[config.mk]
export PLATFORM = ihp-sg13g2
export DESIGN_NAME = router_out_ctrl
export DESIGN_NICKNAME = d
export VERILOG_FILES = /design/src/rtl/router_pkg.sv /design/src/rtl/router_out_skid.sv /design/src/rtl/router_out_ctrl.sv
export SDC_FILE = /design/constraint.sdc
export NUM_CORES = 1
export LEC_CHECK = 0
export BUFFER_PORTS_ARGS = -buffer_cell sg13g2_buf_1
export CAP_MARGIN = 30
export CELL_PAD_IN_SITES_DETAIL_PLACEMENT = 1
export CELL_PAD_IN_SITES_GLOBAL_PLACEMENT = 1
export CORE_MARGIN = 17
export CORE_UTILIZATION = 47
export DETAILED_ROUTE_END_ITERATION = 8
export PLACE_DENSITY_LB_ADDON = 0.1
export RECOVER_POWER = 25
export SYNTH_ARGS = -nofsm -noshare
export SYNTH_HDL_FRONTEND = slang
export SYNTH_SLANG_ARGS = --single-unit
[constraint.sdc]
create_clock -name clock -period 1.6 [get_ports clock]
set_input_delay 0.24 -clock clock [delete_from_list [all_inputs] [get_ports clock]]
set_output_delay 0.24 -clock clock [all_outputs]
set_load 0.01 [all_outputs]
[src/rtl/router_pkg.sv]
// Router output path: header layout, FSM states
// and the skid buffer entry format.
package router_pkg;

  localparam int BYTE_W      = 8;
  localparam int LEN_MSB     = 7;
  localparam int LEN_LSB     = 2;
  localparam int ADDR_MSB    = 1;
  localparam int ADDR_LSB    = 0;
  localparam int LEN_W       = 6;
  localparam int TIMEOUT_DEF = 30;

  typedef enum logic [1:0] {
    IDLE,
    HDR_WAIT,
    BODY,
    DRAIN
  } out_state_t;

  typedef struct packed {
    logic              perr;
    logic              eop;
    logic              sop;
    logic [BYTE_W-1:0] data;
  } skid_ent_t;

  // FIFO reads still owed after the header:
  // the payload bytes plus the parity byte.
  function automatic logic [LEN_W:0] pkt_remaining(
    input logic [BYTE_W-1:0] hdr
  );
    return {1'b0, hdr[LEN_MSB:LEN_LSB]} + 7'd1;
  endfunction

endpackage

[src/rtl/router_out_skid.sv]
// Two-entry skid buffer between the FIFO read
// pipe and the output port; head drives the port.
module router_out_skid
  import router_pkg::*;
(
  input  logic       clock,
  input  logic       reset,
  input  logic       push,
  input  logic       pop,
  input  logic       flush,
  input  skid_ent_t  din,
  output logic [1:0] count,
  output skid_ent_t  head
);

  skid_ent_t mem [2];
  logic      do_pop;

  assign do_pop = pop && (count != 2'd0);
  assign head   = mem[0];

  always_ff @(posedge clock) begin
    if (reset || flush) begin
      count  <= '0;
      mem[0] <= '0;
      mem[1] <= '0;
    end else begin
      unique case ({push, do_pop})
        2'b10: begin
          mem[count[0]] <= din;
          count         <= count + 2'd1;
        end
        2'b01: begin
          mem[0] <= mem[1];
          count  <= count - 2'd1;
        end
        2'b11: begin
          if (count == 2'd1) begin
            mem[0] <= din;
          end else begin
            mem[0] <= mem[1];
            mem[1] <= din;
          end
        end
        default: ;
      endcase
    end
  end

endmodule

[src/rtl/router_out_ctrl.sv]
// Drains one router_fifo queue to an output port,
// framing sop/eop, checking parity, flushing on stall.
module router_out_ctrl
  import router_pkg::*;
#(
  parameter int TIMEOUT = TIMEOUT_DEF,
  parameter int DW      = 8
) (
  input  logic          clock,
  input  logic          reset,
  input  logic          fifo_empty,
  input  logic [DW-1:0] fifo_data,
  output logic          fifo_read_enb,
  output logic          soft_reset_out,
  input  logic          ready_in,
  output logic          vld_out,
  output logic [DW-1:0] data_out,
  output logic          sop_out,
  output logic          eop_out,
  output logic          parity_err,
  output logic [1:0]    hdr_addr,
  output logic          busy
);

  localparam int SW = $clog2(TIMEOUT + 1);
  localparam logic [SW-1:0] STALL_MAX =
    SW'(TIMEOUT - 1);

  out_state_t     state;
  logic [LEN_W:0] remaining;
  logic [DW-1:0]  parity_acc;
  logic           pend;
  logic           pend_last;
  logic           hold_idle;
  logic [SW-1:0]  stall_cnt;

  logic [1:0] skid_cnt;
  skid_ent_t  head;
  skid_ent_t  push_ent;
  logic       push;
  logic       xfer;
  logic       stall;
  logic       timeout;
  logic       arrive;
  logic       allow;
  logic       drain_ok;
  logic [2:0] occ;

  assign xfer     = vld_out && ready_in;
  assign stall    = vld_out && !ready_in;
  assign timeout  = stall && (stall_cnt == STALL_MAX);
  assign arrive   = pend && !timeout;
  assign drain_ok = (state == DRAIN) &&
                    (skid_cnt == 2'd0);
  assign occ = {1'b0, skid_cnt} + {2'b0, pend}
             - {2'b0, xfer};

  always_comb begin
    allow = 1'b0;
    unique case (1'b1)
      state == IDLE: allow = !hold_idle;
      state == BODY: allow = remaining != '0;
      drain_ok:      allow = 1'b1;
      default:       allow = 1'b0;
    endcase
  end

  assign fifo_read_enb = allow && !fifo_empty &&
                         (occ < 3'd2) &&
                         !timeout && !reset;
  assign soft_reset_out = timeout && !reset;

  always_comb begin
    push_ent = '0;
    push     = 1'b0;
    if (arrive && state == HDR_WAIT) begin
      push     = 1'b1;
      push_ent = '{perr: 1'b0, eop: 1'b0,
                   sop: 1'b1, data: fifo_data};
    end else if (arrive && state == BODY) begin
      push     = 1'b1;
      push_ent = '{perr: pend_last &&
                         (parity_acc != fifo_data),
                   eop: pend_last, sop: 1'b0,
                   data: fifo_data};
    end
  end

  always_ff @(posedge clock) begin
    if (reset) begin
      state      <= IDLE;
      remaining  <= '0;
      parity_acc <= '0;
      pend       <= 1'b0;
      pend_last  <= 1'b0;
      hold_idle  <= 1'b0;
      stall_cnt  <= '0;
      hdr_addr   <= '0;
    end else if (timeout) begin
      state     <= IDLE;
      remaining <= '0;
      pend      <= 1'b0;
      pend_last <= 1'b0;
      hold_idle <= 1'b1;
      stall_cnt <= '0;
    end else begin
      pend      <= fifo_read_enb;
      pend_last <= fifo_read_enb &&
                   (state == BODY) &&
                   (remaining == 7'd1);
      hold_idle <= 1'b0;
      stall_cnt <= stall ? stall_cnt + SW'(1) : '0;
      unique case (state)
        IDLE: begin
          if (fifo_read_enb) state <= HDR_WAIT;
        end
        HDR_WAIT: begin
          if (arrive) begin
            hdr_addr   <=
              fifo_data[ADDR_MSB:ADDR_LSB];
            parity_acc <= fifo_data;
            remaining  <= pkt_remaining(fifo_data);
            state      <= BODY;
          end
        end
        BODY: begin
          if (fifo_read_enb)
            remaining <= remaining - 7'd1;
          if (arrive && pend_last)
            state <= DRAIN;
          else if (arrive)
            parity_acc <= parity_acc ^ fifo_data;
        end
        DRAIN: begin
          if (drain_ok)
            state <= fifo_read_enb ? HDR_WAIT : IDLE;
        end
        default: state <= IDLE;
      endcase
    end
  end

  router_out_skid u_skid (
    .clock (clock),
    .reset (reset),
    .push  (push),
    .pop   (xfer),
    .flush (timeout),
    .din   (push_ent),
    .count (skid_cnt),
    .head  (head)
  );

  assign vld_out    = skid_cnt != 2'd0;
  assign data_out   = head.data;
  assign sop_out    = head.sop;
  assign eop_out    = head.eop;
  assign parity_err = head.perr;
  assign busy       = (state != IDLE) || vld_out;

endmodule

[ihp-sg13g2_excerpts/config.mk]
# From ihp-sg13g2/config.mk (excerpt)
# A value set with ?= is a default, which the design's own settings replace.
export DONT_USE_CELLS += \
sg13g2_lgcp_1 \
sg13g2_sighold \
sg13g2_slgcp_1 \
sg13g2_dfrbp_2
export IO_PLACER_V ?= Metal2
export IO_PLACER_H ?= Metal3
export CORE_MARGIN ?= 17.5
export PLACE_DENSITY ?= 0.65
export MIN_ROUTING_LAYER    ?= Metal2
export MAX_ROUTING_LAYER    ?= Metal5
[ihp-sg13g2_excerpts/tech.lef]
# From ihp-sg13g2/lef/sg13g2_tech.lef (excerpt)
LAYER Metal2
  TYPE ROUTING ;
  DIRECTION VERTICAL ;
  PITCH 0.48 ;
  WIDTH 0.20 ;
END Metal2
LAYER Metal3
  TYPE ROUTING ;
  DIRECTION HORIZONTAL ;
  PITCH 0.42 ;
  WIDTH 0.20 ;
END Metal3
LAYER Metal4
  TYPE ROUTING ;
  DIRECTION VERTICAL ;
  PITCH 0.48 ;
  WIDTH 0.20 ;
END Metal4
LAYER Metal5
  TYPE ROUTING ;
  DIRECTION HORIZONTAL ;
  PITCH 0.42 ;
  WIDTH 0.20 ;
END Metal5
# From ihp-sg13g2/lef/sg13g2_stdcell.lef (excerpt)
SITE CoreSite
  CLASS CORE ;
  SIZE 0.48 BY 3.78 ;
END CoreSite
[ihp-sg13g2_excerpts/setRC.tcl]
# From ihp-sg13g2/setRC.tcl (excerpt)
# Resistance in kohm and capacitance in pF, per um of wire. Final timing uses extracted values instead.
set_layer_rc -layer Metal2 -resistance 2.53519E-03 -capacitance 1.69121E-04
set_layer_rc -layer Metal3 -resistance 1.54329E-03 -capacitance 1.82832E-04
set_layer_rc -layer Metal4 -resistance 6.31424E-04 -capacitance 1.66454E-04
set_layer_rc -layer Metal5 -resistance 6.84051E-04 -capacitance 8.57431E-05
set_wire_rc -signal -resistance 2.07259E-03 -capacitance 1.73072E-04
set_wire_rc -clock -resistance 2.48603E-03 -capacitance 1.44812E-04
[ihp-sg13g2_excerpts/cells.lib]
/* Parts of the Liberty data used for synthesis and timing (excerpt, values as in the source).
   Cells: for some kinds of gate, the type with the most total area after synthesis of run 1. It
   also covers part of the worst setup path after synthesis of run 1. Some of that path's arcs have
   their delay table, with only the index points near the path's slews and loads. Where several
   tables fit an arc's edges, the slowest sets its delay; tables that set no delay on this path are
   left out. The other tables are samples, cut to their first index points. Other cells, attributes
   and tables are omitted. */
/* ihp-sg13g2/lib/sg13g2_stdcell_typ_1p20V_25C.lib */
library (sg13g2_stdcell_typ_1p20V_25C) {
  delay_model : table_lookup;
  capacitive_load_unit (1,pf);
  leakage_power_unit : "1pW";
  time_unit : "1ns";
  voltage_unit : "1V";
  nom_temperature : 25;
  nom_voltage : 1.2;
  operating_conditions (sg13g2_stdcell_typ_1p20V_25C) {
    process : 1;
    temperature : 25;
    voltage : 1.2;
  }
  lu_table_template (TIMING_DELAY_7x7ds1) {
    variable_1 : input_net_transition;
    variable_2 : total_output_net_capacitance;
  }
  power_lut_template (passive_POWER_7x1ds1) {
    variable_1 : input_transition_time;
  }
  cell (sg13g2_a21oi_2) {
    area : 14.5152;
    pin (Y) {
      direction : "output";
      function : "!((A1*A2)+B1)";
      timing () {
        related_pin : "B1";
        timing_sense : negative_unate;
        timing_type : combinational;
        when : "(A1 * !A2)";
        cell_rise (TIMING_DELAY_7x7ds1) {
          index_1 ("0.0966, 0.174");
          index_2 ("0.001, 0.0468, 0.078");
          values ( \
            "0.0660543, 0.212434, 0.303201", \
            "0.0811689, 0.246335, 0.338157" \
          );
        }
      }
    }
    pin (A1) {
      direction : "input";
      capacitance : 0.00581304;
    }
    pin (A2) {
      direction : "input";
      capacitance : 0.00608028;
    }
    pin (B1) {
      direction : "input";
      capacitance : 0.00564011;
    }
  }
  cell (sg13g2_a221oi_1) {
    area : 14.5152;
    pin (Y) {
      direction : "output";
      function : "!((A1*A2)+(B1*B2)+C1)";
      timing () {
        related_pin : "B1";
        timing_sense : negative_unate;
        timing_type : combinational;
        when : "(A1 * !A2 * B2 * !C1)";
        cell_rise (TIMING_DELAY_7x7ds1) {
          index_1 ("0.0186, 0.0966");
          index_2 ("0.001, 0.0234");
          values ( \
            "0.0954356, 0.296232", \
            "0.122105, 0.32595" \
          );
        }
      }
      timing () {
        related_pin : "C1";
        timing_sense : negative_unate;
        timing_type : combinational;
        when : "(!A1 * !A2 * B1 * !B2)";
        cell_fall (TIMING_DELAY_7x7ds1) {
          index_1 ("0.0186, 0.0966");
          index_2 ("0.001, 0.0234");
          values ( \
            "0.0251661, 0.0766591", \
            "0.0502462, 0.123242" \
          );
        }
      }
    }
    pin (A1) {
      direction : "input";
      capacitance : 0.00296655;
    }
    pin (A2) {
      direction : "input";
      capacitance : 0.00300247;
    }
    pin (B1) {
      direction : "input";
      capacitance : 0.00292453;
    }
    pin (B2) {
      direction : "input";
      capacitance : 0.00302059;
    }
    pin (C1) {
      direction : "input";
      capacitance : 0.0028559;
    }
  }
  cell (sg13g2_a22oi_1) {
    area : 10.8486;
    cell_leakage_power : 138.865;
    pin (Y) {
      direction : "output";
      function : "!((A1*A2)+(B1*B2))";
    }
    pin (A1) {
      direction : "input";
      capacitance : 0.00310361;
    }
    pin (A2) {
      direction : "input";
      capacitance : 0.00309569;
    }
    pin (B1) {
      direction : "input";
      capacitance : 0.00303787;
    }
    pin (B2) {
      direction : "input";
      capacitance : 0.00301539;
    }
  }
  cell (sg13g2_buf_2) {
    area : 9.072;
    pin (X) {
      direction : "output";
      function : "A";
      timing () {
        related_pin : "A";
        timing_sense : positive_unate;
        timing_type : combinational;
        cell_rise (TIMING_DELAY_7x7ds1) {
          index_1 ("0.0966, 0.174, 0.3294");
          index_2 ("0.001, 0.0468");
          values ( \
            "0.0935084, 0.164723", \
            "0.117733, 0.190429", \
            "0.152792, 0.229717" \
          );
        }
      }
    }
    pin (A) {
      direction : "input";
      capacitance : 0.00261926;
    }
  }
  cell (sg13g2_dfrbpq_1) {
    area : 48.9888;
    cell_leakage_power : 510.516;
    pin (Q) {
      direction : "output";
      function : "IQ";
      timing () {
        related_pin : "CLK";
        timing_sense : non_unate;
        timing_type : rising_edge;
        cell_rise (TIMING_DELAY_7x7ds1) {
          index_1 ("0.0186, 0.0966, 0.174");
          index_2 ("0.001, 0.0234, 0.039");
          values ( \
            "0.156312, 0.221556, 0.264872", \
            "0.193883, 0.259702, 0.303134", \
            "0.219552, 0.28525, 0.328671" \
          );
        }
      }
    }
    pin (CLK) {
      direction : "input";
      capacitance : 0.00276968;
      internal_power () {
        rise_power (passive_POWER_7x1ds1) {
          index_1 ("0.0186, 0.0966, 0.174");
          values ( \
            "0.0110468, 0.0106605, 0.0106869" \
          );
        }
      }
    }
    pin (D) {
      direction : "input";
      capacitance : 0.00141962;
    }
    pin (RESET_B) {
      direction : "input";
      capacitance : 0.00508666;
    }
    ff (IQ,IQN) {
      clear : "RESET_B'";
      clocked_on : "CLK";
      next_state : "D";
    }
  }
  cell (sg13g2_nand2_1) {
    area : 7.2576;
    cell_leakage_power : 81.2456;
    pin (Y) {
      direction : "output";
      function : "!(A*B)";
    }
    pin (A) {
      direction : "input";
      capacitance : 0.00288593;
    }
    pin (B) {
      direction : "input";
      capacitance : 0.00297812;
    }
  }
  cell (sg13g2_nor2_2) {
    area : 10.8864;
    pin (Y) {
      direction : "output";
      function : "!(A+B)";
      timing () {
        related_pin : "B";
        timing_sense : negative_unate;
        timing_type : combinational;
        cell_fall (TIMING_DELAY_7x7ds1) {
          index_1 ("0.0186, 0.0966, 0.174");
          index_2 ("0.001, 0.0234");
          values ( \
            "0.0197571, 0.0476104", \
            "0.0386333, 0.0870498", \
            "0.0485818, 0.112864" \
          );
        }
      }
    }
    pin (A) {
      direction : "input";
      capacitance : 0.00580332;
    }
    pin (B) {
      direction : "input";
      capacitance : 0.00560432;
    }
  }
  cell (sg13g2_o21ai_1) {
    area : 9.072;
    cell_leakage_power : 126.64;
    pin (Y) {
      direction : "output";
      function : "!((A1+A2)*B1)";
    }
    pin (A1) {
      direction : "input";
      capacitance : 0.00337155;
    }
    pin (A2) {
      direction : "input";
      capacitance : 0.0033406;
    }
    pin (B1) {
      direction : "input";
      capacitance : 0.00320963;
    }
  }
  cell (sg13g2_or4_1) {
    area : 14.5152;
    pin (X) {
      direction : "output";
      function : "(A+B+C+D)";
      timing () {
        related_pin : "B";
        timing_sense : positive_unate;
        timing_type : combinational;
        cell_fall (TIMING_DELAY_7x7ds1) {
          index_1 ("0.0186, 0.0966");
          index_2 ("0.001, 0.0234, 0.039");
          values ( \
            "0.181325, 0.268258, 0.309495", \
            "0.207851, 0.294941, 0.336359" \
          );
        }
      }
    }
    pin (A) {
      direction : "input";
      capacitance : 0.00258785;
    }
    pin (B) {
      direction : "input";
      capacitance : 0.00249715;
    }
    pin (C) {
      direction : "input";
      capacitance : 0.00246439;
    }
    pin (D) {
      direction : "input";
      capacitance : 0.00238229;
    }
  }
  cell (sg13g2_xor2_1) {
    area : 14.5152;
    cell_leakage_power : 184.817;
    pin (X) {
      direction : "output";
      function : "(A^B)";
    }
    pin (A) {
      direction : "input";
      capacitance : 0.00574527;
    }
    pin (B) {
      direction : "input";
      capacitance : 0.00513561;
    }
  }
}
Cells and area after synthesis of run 1, for the excerpt's cell types
{ "synth_cells_by_type": {"columns": ["cell", "count", "area_um2"], "rows": [
  ["dfrbpq_1", 51, 2498.4],
  ["o21ai_1", 27, 244.9],
  ["a22oi_1", 19, 206.1],
  ["a221oi_1", 13, 188.7],
  ["xor2_1", 13, 188.7],
  ["nand2_1", 24, 174.2],
  ["a21oi_2", 8, 116.1],
  ["buf_2", 7, 63.5],
  ["or4_1", 2, 29.0],
  ["nor2_2", 1, 10.9],
  ["types not in the excerpt (26)", 162, 1525.9],
  ["total", 327, 5246.5]
]} }

Cell delays on the worst setup path before layout of run 1
Ideal clock, no wire load.
{ "synth_path_start": {"kind": "register -> register", "launch_clk_at_ns": 0.0000} }
{ "synth_path_arcs": {"columns": ["cell", "arc", "edges", "input_slew_ns", "load_cap_pF", "cell_delay_ns"], "rows": [
  ["dfrbpq_1", "CLK to Q", "rise to rise", 0.0000, 0.0266, 0.2213],
  ["nor2_2", "B to Y", "rise to fall", 0.1159, 0.0199, 0.0852],
  ["or4_1", "B to X", "fall to fall", 0.0573, 0.0135, 0.2432],
  ["nor2b_2", "B_N to Y", "fall to fall", 0.0757, 0.0199, 0.1219],
  ["a221oi_1", "B1 to Y", "fall to rise", 0.0504, 0.0083, 0.1718],
  ["buf_2", "A to X", "rise to rise", 0.1720, 0.0292, 0.1619],
  ["a221oi_1", "C1 to Y", "rise to fall", 0.0738, 0.0055, 0.0563],
  ["a21oi_2", "B1 to Y", "fall to rise", 0.1058, 0.0014, 0.0692]
]} }
{ "synth_path_end": {"t_arrival_ns": 1.1308, "required_time_ns": 1.4754, "slack_ns": 0.3447} }

==> run_results.csv, run 1 <==
group,metric,value,unit
routing,drt_iter0_drc,143,
sta,final_max_slew_viol_count,0,
die,core-area,10700,µm²
critical_path,critPathCaptureType,"flop",
layout,syn_to_final_growth,14.7,%
sta,fin_hold_ws,251,ps
grt,grtUsageTotal,0.0733,
hold_path,hp-class,"primary input to flop",
routing,vias,2452,
routing,drt-pass1-iter-count,4,
die,io_pins,29,
run,cap_viol_max_count,0,
logic_synthesis,syn_area,5250,µm²
placed_design,io_buffer_count,28,
routing,viasPerCell,5.72,
grt,grt_pass1_vias,2611,
critical_path,slowest_delay,220,ps
sta,clock_skew,7.02,ps
sta,rsz0062_at_grt,"true",
layout,diodes,0,
layout,finish.net_count,438,
sta,worstMarginPinSlew,268,ps
die,start_util,0.489,
sta,hold_violations,0,
logic_synthesis,synth_cell_types,36,
layout,layout-drive-gt1-share,0.0746,
critical_path,crit_slowest_cell,"dfrbpq_1",
logic_synthesis,yosysTopAreaCell,"dfrbpq_1",
logic_synthesis,yosysWarnings,1,
sta,drv_fanout,0,
grt,antenna_found_initial,0,
logic_synthesis,synth_seq_cells,51,
clocking,path_clk_slew,50,ps
critical_path,cp_common_cell,"buf_2",
critical_path,worstPathArrival,1610,ps
grt,grt_max_degree,9,
placed_design,globalplace.congestion,0.452,
outcome,status,"finished, final reports clean",
sta,period_needed,1480,ps
logic_synthesis,syn_inst,327,
layout,design_area,6020,µm²
die,rows,27,
logic_synthesis,synthTopCellsByArea,"dfrbpq_1 (48%), o21ai_1 (4.7%), a22oi_1 (3.9%)",
clocking,tritoncts,"built",
critical_path,cp_cell_sequence,"nand3b_1, or4_1, buf_2, nand2b_2, buf_2, a221oi_1, buf_2, buf_2, a221oi_1, a21oi_2",
sta,period_share,0.927,
critical_path,start_kind,"flop",
critical_path,critPathKind,"flop to flop",
clocking,root_buffer,"buf_4",
clocking,clock_latency,240,ps
die,die_h,140,µm
placed_design,hpwlAfterDp,7.68,mm
routing,drc,0,
sta,max-slew-margin-rel,0.893,
pwr,total_power,0.00272,W
pwr,peakVddDrop,0.00490,V
sta,finalSetupViolations,0,
logic_synthesis,synth.top_cell.area_share,0.476,
clocking,cts.sinks,51,
pwr,power-per-cell-area,452,nW/µm²
clocking,htree_num_levels,3,
layout,final_util,0.561,
clocking,clk_path_buf_depth,2,
die,nWellTaps,0,
sta,max_freq,674,MHz
critical_path,worstPathRequired,1720,ps
die,die-area,19500,µm²
critical_path,worstPathMaxFanout,7,
routing,ant_nets,0,
routing,routed_wl,9.89,mm
grt,grt_overflow,0,
logic_synthesis,avgSynthCellArea,16.0,µm²
placed_design,dpl-instance-area,5820,µm²
routing,routedWlPerCell,23.0,µm
clocking,cts_buffers,9,
grt,grt_pass1_wl,16.2,mm
logic_synthesis,synth_flop_cell,"dfrbpq_1",
logic_synthesis,ys_seq_area_frac,0.476,
pwr,leakage,274,nW
die,die_w,140,µm
critical path, delay by kind of cell, from the launching register on:
kind            cells  cell delay, ps
compound gates      3             250
buf+inv             4             500
flops               1             220
simple gates        3             400
flip-flops by register name (all words and copies together) (netlist names):
signal	flops
pend_last	1
pend	1
remaining	7
hold_idle	1
parity_acc	8
state	2
u_skid.mem	22
u_skid.count	2
stall_cnt	5
hdr_addr	2
Yosys cell counts (9+ instances only):
| cell | instances |
|---|---|
| dfrbpq_1 | 51 |
| inv_1 | 27 |
| o21ai_1 | 27 |
| nand2_1 | 24 |
| nor2_1 | 23 |
| a21oi_1 | 21 |
| a22oi_1 | 19 |
| a221oi_1 | 13 |
| buf_1 | 13 |
| xor2_1 | 13 |
| nand3_1 | 9 |
| nor3_1 | 9 |
cell families after synthesis:
group,after synthesis,synth area share
other cells,1,0.00138
compound gates,93,0.192
flops,51,0.476
buf+inv,50,0.0699
xor+xnor,19,0.0526
simple gates,105,0.180
mux,8,0.0277
cell type report:
class,instances,area [µm²]
Inverter,27,147
Fill cell,744,4710
Multi-Input combinational cell,225,2380
Tie cell,51,370
Timing Repair Buffer,61,459
Clock buffer,9,131
Sequential cell,51,2500
Clock inverter,5,27.2
through the flow:
stage	setup TNS (ps)	setup WS (ps)	instances
floorplan	0	345	377
detailed placement	0	92.5	412
CTS	0	33.9	427
global route	-9.12	-9.12	429
global placement	0	123	412
finish	0	117	429
power breakdown:
group          switching (W)  internal, W  total (W)
clock               0.000294     0.000217   0.000511
combinational       0.000213     0.000143   0.000355
sequential         0.0000389      0.00181    0.00185
per-layer routing:
metal	track usage	up-vias	wire length (µm)
Metal1	-	1328	-
Metal2	0.190	1114	5510
Metal3	0.112	10	4320
Metal4	0.000955	0	54
Metal5	0	-	0
cells in the final DEF, fill, tap and decap left out, drive strengths merged, types with 4 or more instances in the layout:
cell type  netlist  layout
nand2b           4       4
a22oi           19      19
nor2            24      24
mux2             8       8
a221oi          13      13
xnor2            6       6
nor2b           10      10
tiehi            1      51
and2             6       6
o21ai           27      27
inv             27      32
dfrbpq          51      51
nand3b           4       4
nand2           24      24
a21oi           29      29
buf             23      70
a21o             5       5
xor2            13      13
nor3            10      10
nand3            9       9
what timing repair did:
action	in CTS	in global routing
resized for setup	1	6
setup buffers	1	2
hold buffers	0	0
pin swaps	0	1
endpoints found under the setup margin	1	13
endpoints found under the hold margin	0	0
final timing paths:
path         cells past startpoint                       start                          to  slack (ps)
max                             10     stall_cnt[1]$_SDFF_PP0_  u_skid.mem[0][1]$_DFFE_PP_         120
min                              3                fifo_data[3]  u_skid.mem[1][3]$_DFFE_PP_         250
max reg2reg                     10     stall_cnt[1]$_SDFF_PP0_  u_skid.mem[0][1]$_DFFE_PP_         120
min reg2reg                      2  u_skid.mem[0][0]$_DFFE_PP_  u_skid.mem[0][0]$_DFFE_PP_         290
No activity file was read; power rests on OpenSTA's default activity.
==> run 2, diff against run 1 <==
CORE_UTILIZATION = 50   (was 47)
clock period = 1.9 ns   (was 1.6 ns; I/O delays follow)
==> run_results.csv, run 2 (synthesis gave the netlist of run 1 again) <==
group,metric,value,unit
critical_path,critPathKind,"flop to flop",
routing,viasPerCell,5.78,
run,cap_viol_max_count,0,
sta,setup_tns,0,ps
pwr,swShare,0.200,
clocking,tritoncts,"built",
layout,top_register,"u_skid.mem",
die,io_pins,29,
sta,clock_skew,6.59,ps
die,start_util,0.525,
layout,layout-drive-gt1-share,0.0595,
placed_design,place_inst,406,
pwr,power-per-cell-area,385,nW/µm²
pwr,intPower,0.00183,W
layout,final_util,0.593,
pwr,peakVddDrop,0.00316,V
clocking,clock_latency,240,ps
pwr,comb_power_share,0.128,
placed_design,globalplace.congestion,0.452,
sta,period_needed,1700,ps
routing,routedWlPerCell,23.1,µm
sta,hold_violations,0,
routing,drt-pass1-iter-count,4,
routing,routed_wl,9.68,mm
routing,ant_nets,0,
outcome,status,"finished, final reports clean",
clocking,clk_path_buf_depth,2,
critical_path,worstPathArrival,1820,ps
die,die_w,136,µm
sta,drv_fanout,0,
grt,grt_pass1_wl,16.0,mm
sta,worstMarginPinSlew,454,ps
pwr,total_power,0.00228,W
die,rows,26,
routing,wl_metal3,4.00,mm
pwr,p_switching,0.000455,W
routing,wl_metal2,5.49,mm
clocking,post-cts-setup-buffers,0,
die,die_h,136,µm
placed_design,io_buffer_count,28,
pwr,clockPowerShare,0.187,
critical_path,worstPathMaxFanout,8,
sta,max-slew-margin-rel,0.819,
grt,grt_pass1_vias,2621,
clocking,path_clk_slew,50,ps
die,core-area,10000,µm²
clocking,ctsResizeCount,0,
die,die-area,18600,µm²
grt,grtUsageTotal,0.0758,
routing,drt_iter0_drc,207,
grt,antenna_found_initial,0,
sta,final_max_slew_viol_count,0,
clocking,htree_num_levels,3,
layout,finish.net_count,429,
routing,drc,0,
placed_design,hpwlAfterDp,7.66,mm
clocking,root_buffer,"buf_4",
clocking,cts_buffers,9,
critical_path,worstPathRequired,2010,ps
routing,dr_wl_metal4,191,µm
clocking,cts_hold_buf,0,
pwr,sequentialPowerShare,0.685,
sta,finalSetupViolations,0,
layout,top_regs,"u_skid.mem x22, parity_acc x8, remaining x7",
layout,syn_to_final_growth,13.0,%
pwr,leakage,234,nW
sta,max_freq,587,MHz
routing,vias,2427,
layout,stdcell_count,420,
layout,diodes,0,
die,nWellTaps,0,
layout,layout_common_cells,"dfrbpq_1 (51), tiehi (51), buf_1 (49)",
grt,grt_overflow,0,
sta,rsz0062_at_grt,"false",
critical_path,start_kind,"flop",
grt,grt_max_degree,9,
critical_path,critPathCaptureType,"flop",
hold_path,hp-class,"flop to flop",
clocking,cts.sinks,51,
layout,largest_register_ffs,22,
sta,period_share,0.897,
## run 2: critical path, cell delays in order, from the launching register on
cell      delay (ps)
dfrbpq_1         250
nor2_2           160
or4_1            220
nor2b_1          280
a221oi_1         140
buf_2            140
buf_1            180
a221oi_1         160
a21oi_2           50
## run 2: per-stage QoR
stage                     hold slack, ps  worst slack, ps  area, µm²
after floorplan                      286              636       5610
after global placement               279              355       5770
after detailed placement             288              264       5770
after CTS                            303              240       5930
after global routing                 316             93.7       5930
final                                296              196       5930
## run 2: worst paths after layout
kind | from | endpoint | slack, ps | depth (start not counted)
worst max-delay path | u_skid.count[0]$_SDFFE_PP0P_ | u_skid.mem[0][5]$_DFFE_PP_ | 200 | 8
worst min-delay path | u_skid.mem[0][0]$_DFFE_PP_ | u_skid.mem[0][0]$_DFFE_PP_ | 300 | 2
worst max register to register | u_skid.count[0]$_SDFFE_PP0P_ | u_skid.mem[0][5]$_DFFE_PP_ | 200 | 8
worst min register to register | u_skid.mem[0][0]$_DFFE_PP_ | u_skid.mem[0][0]$_DFFE_PP_ | 300 | 2
## run 2: routing by layer
metal	track usage	share of wire
Metal5	0	0
Metal4	0	0.020
Metal3	0.111	0.41
Metal2	0.203	0.57
## run 2: layout make-up
cell class	count	area [µm²]
fillers	705	4070
tie cells	51	370
clock buffers	9	131
clock inverters	5	27.2
multi-input cells	225	2370
repair buffers	52	383
flip-flops and latches	51	2500
inverters	27	147
## run 2: power groups by stage
stage	clock network (W)	logic, W	registers [W]
after detailed placement	0	0.000293	0.00158
after CTS	0.000444	0.000294	0.00156
after global placement	0	0.000283	0.00158
final	0.000427	0.000292	0.00156
after floorplan	0	0.000210	0.00158
after global routing	0.000482	0.000331	0.00157
==> run 3, diff against run 2 <==
CORE_MARGIN = not set   (was 17)
==> run_results.csv, run 3 (synthesis gave the netlist of run 1 again) <==
group,metric,value,unit
clocking,cts.sinks,51,
outcome,status,"finished, final reports clean",
pwr,p_switching,0.000454,W
sta,hold_violations,0,
placed_design,hpwlAfterDp,7.53,mm
layout,finish.net_count,431,
grt,grt_overflow,0,
layout,top_register,"u_skid.mem",
placed_design,dpl-instance-area,5770,µm²
pwr,comb_power_share,0.129,
routing,ant_nets,0,
routing,routed_wl,9.65,mm
placed_design,place_inst,406,
routing,dr_wl_metal4,127,µm
grt,grt_pass1_vias,2634,
sta,final_max_slew_viol_count,0,
sta,setup_tns,0,ps
layout,layout-drive-gt1-share,0.0616,
layout,fillerInstances,698,
grt,grtUsageTotal,0.0726,
clocking,path_clk_slew,50,ps
critical_path,start_kind,"flop",
layout,top_regs,"u_skid.mem x22, parity_acc x8, remaining x7",
routing,viasPerCell,5.81,
hold_path,hp-class,"flop to flop",
layout,design_area,5950,µm²
pwr,intPower,0.00183,W
layout,syn_to_final_growth,13.3,%
layout,largest_register_ffs,22,
critical_path,crit_family,"simple AND/OR/NAND/NOR gates",
die,rows,26,
die,die_h,137,µm
die,nWellTaps,0,
layout,diodes,0,
critical_path,crit_slowest_cell,"dfrbpq_1",
clocking,htree_num_levels,3,
pwr,clockPowerShare,0.186,
routing,drt_iter0_drc,121,
critical_path,slowest_delay,260,ps
placed_design,globalplace.congestion,0.494,
critical_path,critPathKind,"flop to output pin",
sta,rsz0062_at_grt,"false",
die,start_util,0.525,
sta,period_needed,1690,ps
layout,layout_common_cells,"dfrbpq_1 (51), tiehi (51), buf_1 (51)",
sta,max_freq,592,MHz
pwr,power-per-cell-area,384,nW/µm²
critical_path,worst-path-buf-inv,2,
grt,antenna_found_initial,0,
pwr,sequentialPowerShare,0.685,
routing,wl_metal2,5.42,mm
critical_path,critPathCaptureType,"output pin",
die,core-area,10000,µm²
routing,drt-pass1-iter-count,4,
critical_path,worstPathMaxFanout,8,
placed_design,io_buffer_count,28,
die,io_pins,29,
clocking,tritoncts,"built",
pwr,total_power,0.00228,W
sta,fin_ws,212,ps
sta,drv_fanout,0,
routing,top_layer,"Metal5",
routing,wl_metal3,4.09,mm
sta,clock_skew,4.86,ps
routing,drc,0,
pwr,peakVddDrop,0.0144,V
grt,grt_pass1_wl,15.8,mm
routing,routedWlPerCell,22.9,µm
clocking,clk_path_buf_depth,2,
sta,max-slew-margin-rel,0.805,
die,die-area,18900,µm²
die,die_w,137,µm
clocking,cts_buffers,9,
clocking,clock_latency,240,ps
run,cap_viol_max_count,0,
routing,vias,2452,
sta,worstMarginPinSlew,490,ps
critical_path,worstPathArrival,1400,ps
placed_design,place_ws,157,ps
sta,period_share,0.888,
grt,grt_max_degree,9,
layout,stdcell_count,422,
pwr,swShare,0.199,
pwr,leakage,233,nW
critical_path,worstPathRequired,1620,ps
critical_path,cp_cell_sequence,"nor2_2, or4_1, buf_2, nand2b_2, nor3_1, buf_1",
clocking,cts_hold_buf,0,
clocking,root_buffer,"buf_4",
sta,finalSetupViolations,0,
==> run 3: cell count changes in the layout (fill, tap and decap cells not counted) <==
cell,before,now
buf_1,49,51
nor2b_1,9,8
nor2b_2,1,2
==> run 3: final timing paths <==
kind,to,slack [ps],startpoint,depth (start not counted)
worst max-delay path,fifo_read_enb,210,u_skid.count[0]$_SDFFE_PP0P_,6
worst min-delay path,u_skid.mem[0][0]$_DFFE_PP_,290,u_skid.mem[0][0]$_DFFE_PP_,2
worst max register to register,u_skid.mem[0][4]$_DFFE_PP_,230,u_skid.count[0]$_SDFFE_PP0P_,7
worst min register to register,u_skid.mem[0][0]$_DFFE_PP_,290,u_skid.mem[0][0]$_DFFE_PP_,2
==> run 3: cell type report <==
cell class                 instances  area (µm²)  share of cell area
multi-input combinational        225        2380               0.399
clock buffer                       9         131              0.0220
inverter                          27         147              0.0247
timing repair buffer              54         397              0.0668
tie                               51         370              0.0623
clock inverter                     5        27.2             0.00458
sequential                        51        2500               0.420
==> run 3: stage by stage <==
step | util | hold slack (ps)
after detailed placement | 0.577 | 283
after CTS | 0.593 | 296
after floorplan | - | 286
after global routing | 0.595 | 311
final | 0.595 | 291
after global placement | 0.577 | 277
==> run 3: power by group through the flow <==
stage	clock network (W)	registers [W]	logic, W
4_1_cts	0.000441	0.00156	0.000295
6_report	0.000424	0.00156	0.000295
3_3_place_gp	0	0.00158	0.000286
2_1_floorplan	0	0.00158	0.000210
5_1_grt	0.000481	0.00157	0.000331
3_5_place_dp	0	0.00158	0.000293
==> run 3: what timing repair did <==
action / 4_1_cts / 5_1_grt
endpoints found under the hold margin: 0 / 0
setup buffers: 0 / 2
endpoints found under the setup margin: 0 / 11
resized for setup: 0 / 1
==> run 3: layer usage <==
layer / vias to the layer above / track usage
Metal1: 1313 / -
Metal2: 1098 / 0.192
Metal3: 37 / 0.109
Metal4: 4 / 0
Metal5: - / 0
==> run 3: worst reg2reg max path, delay by kind of cell (launching register included) <==
kind,cells,stage delay (ps)
AOI/OAI and AO/OA,3,500
buffers and inverters,1,230
DFF,1,280
and+or+nand+nor,3,540
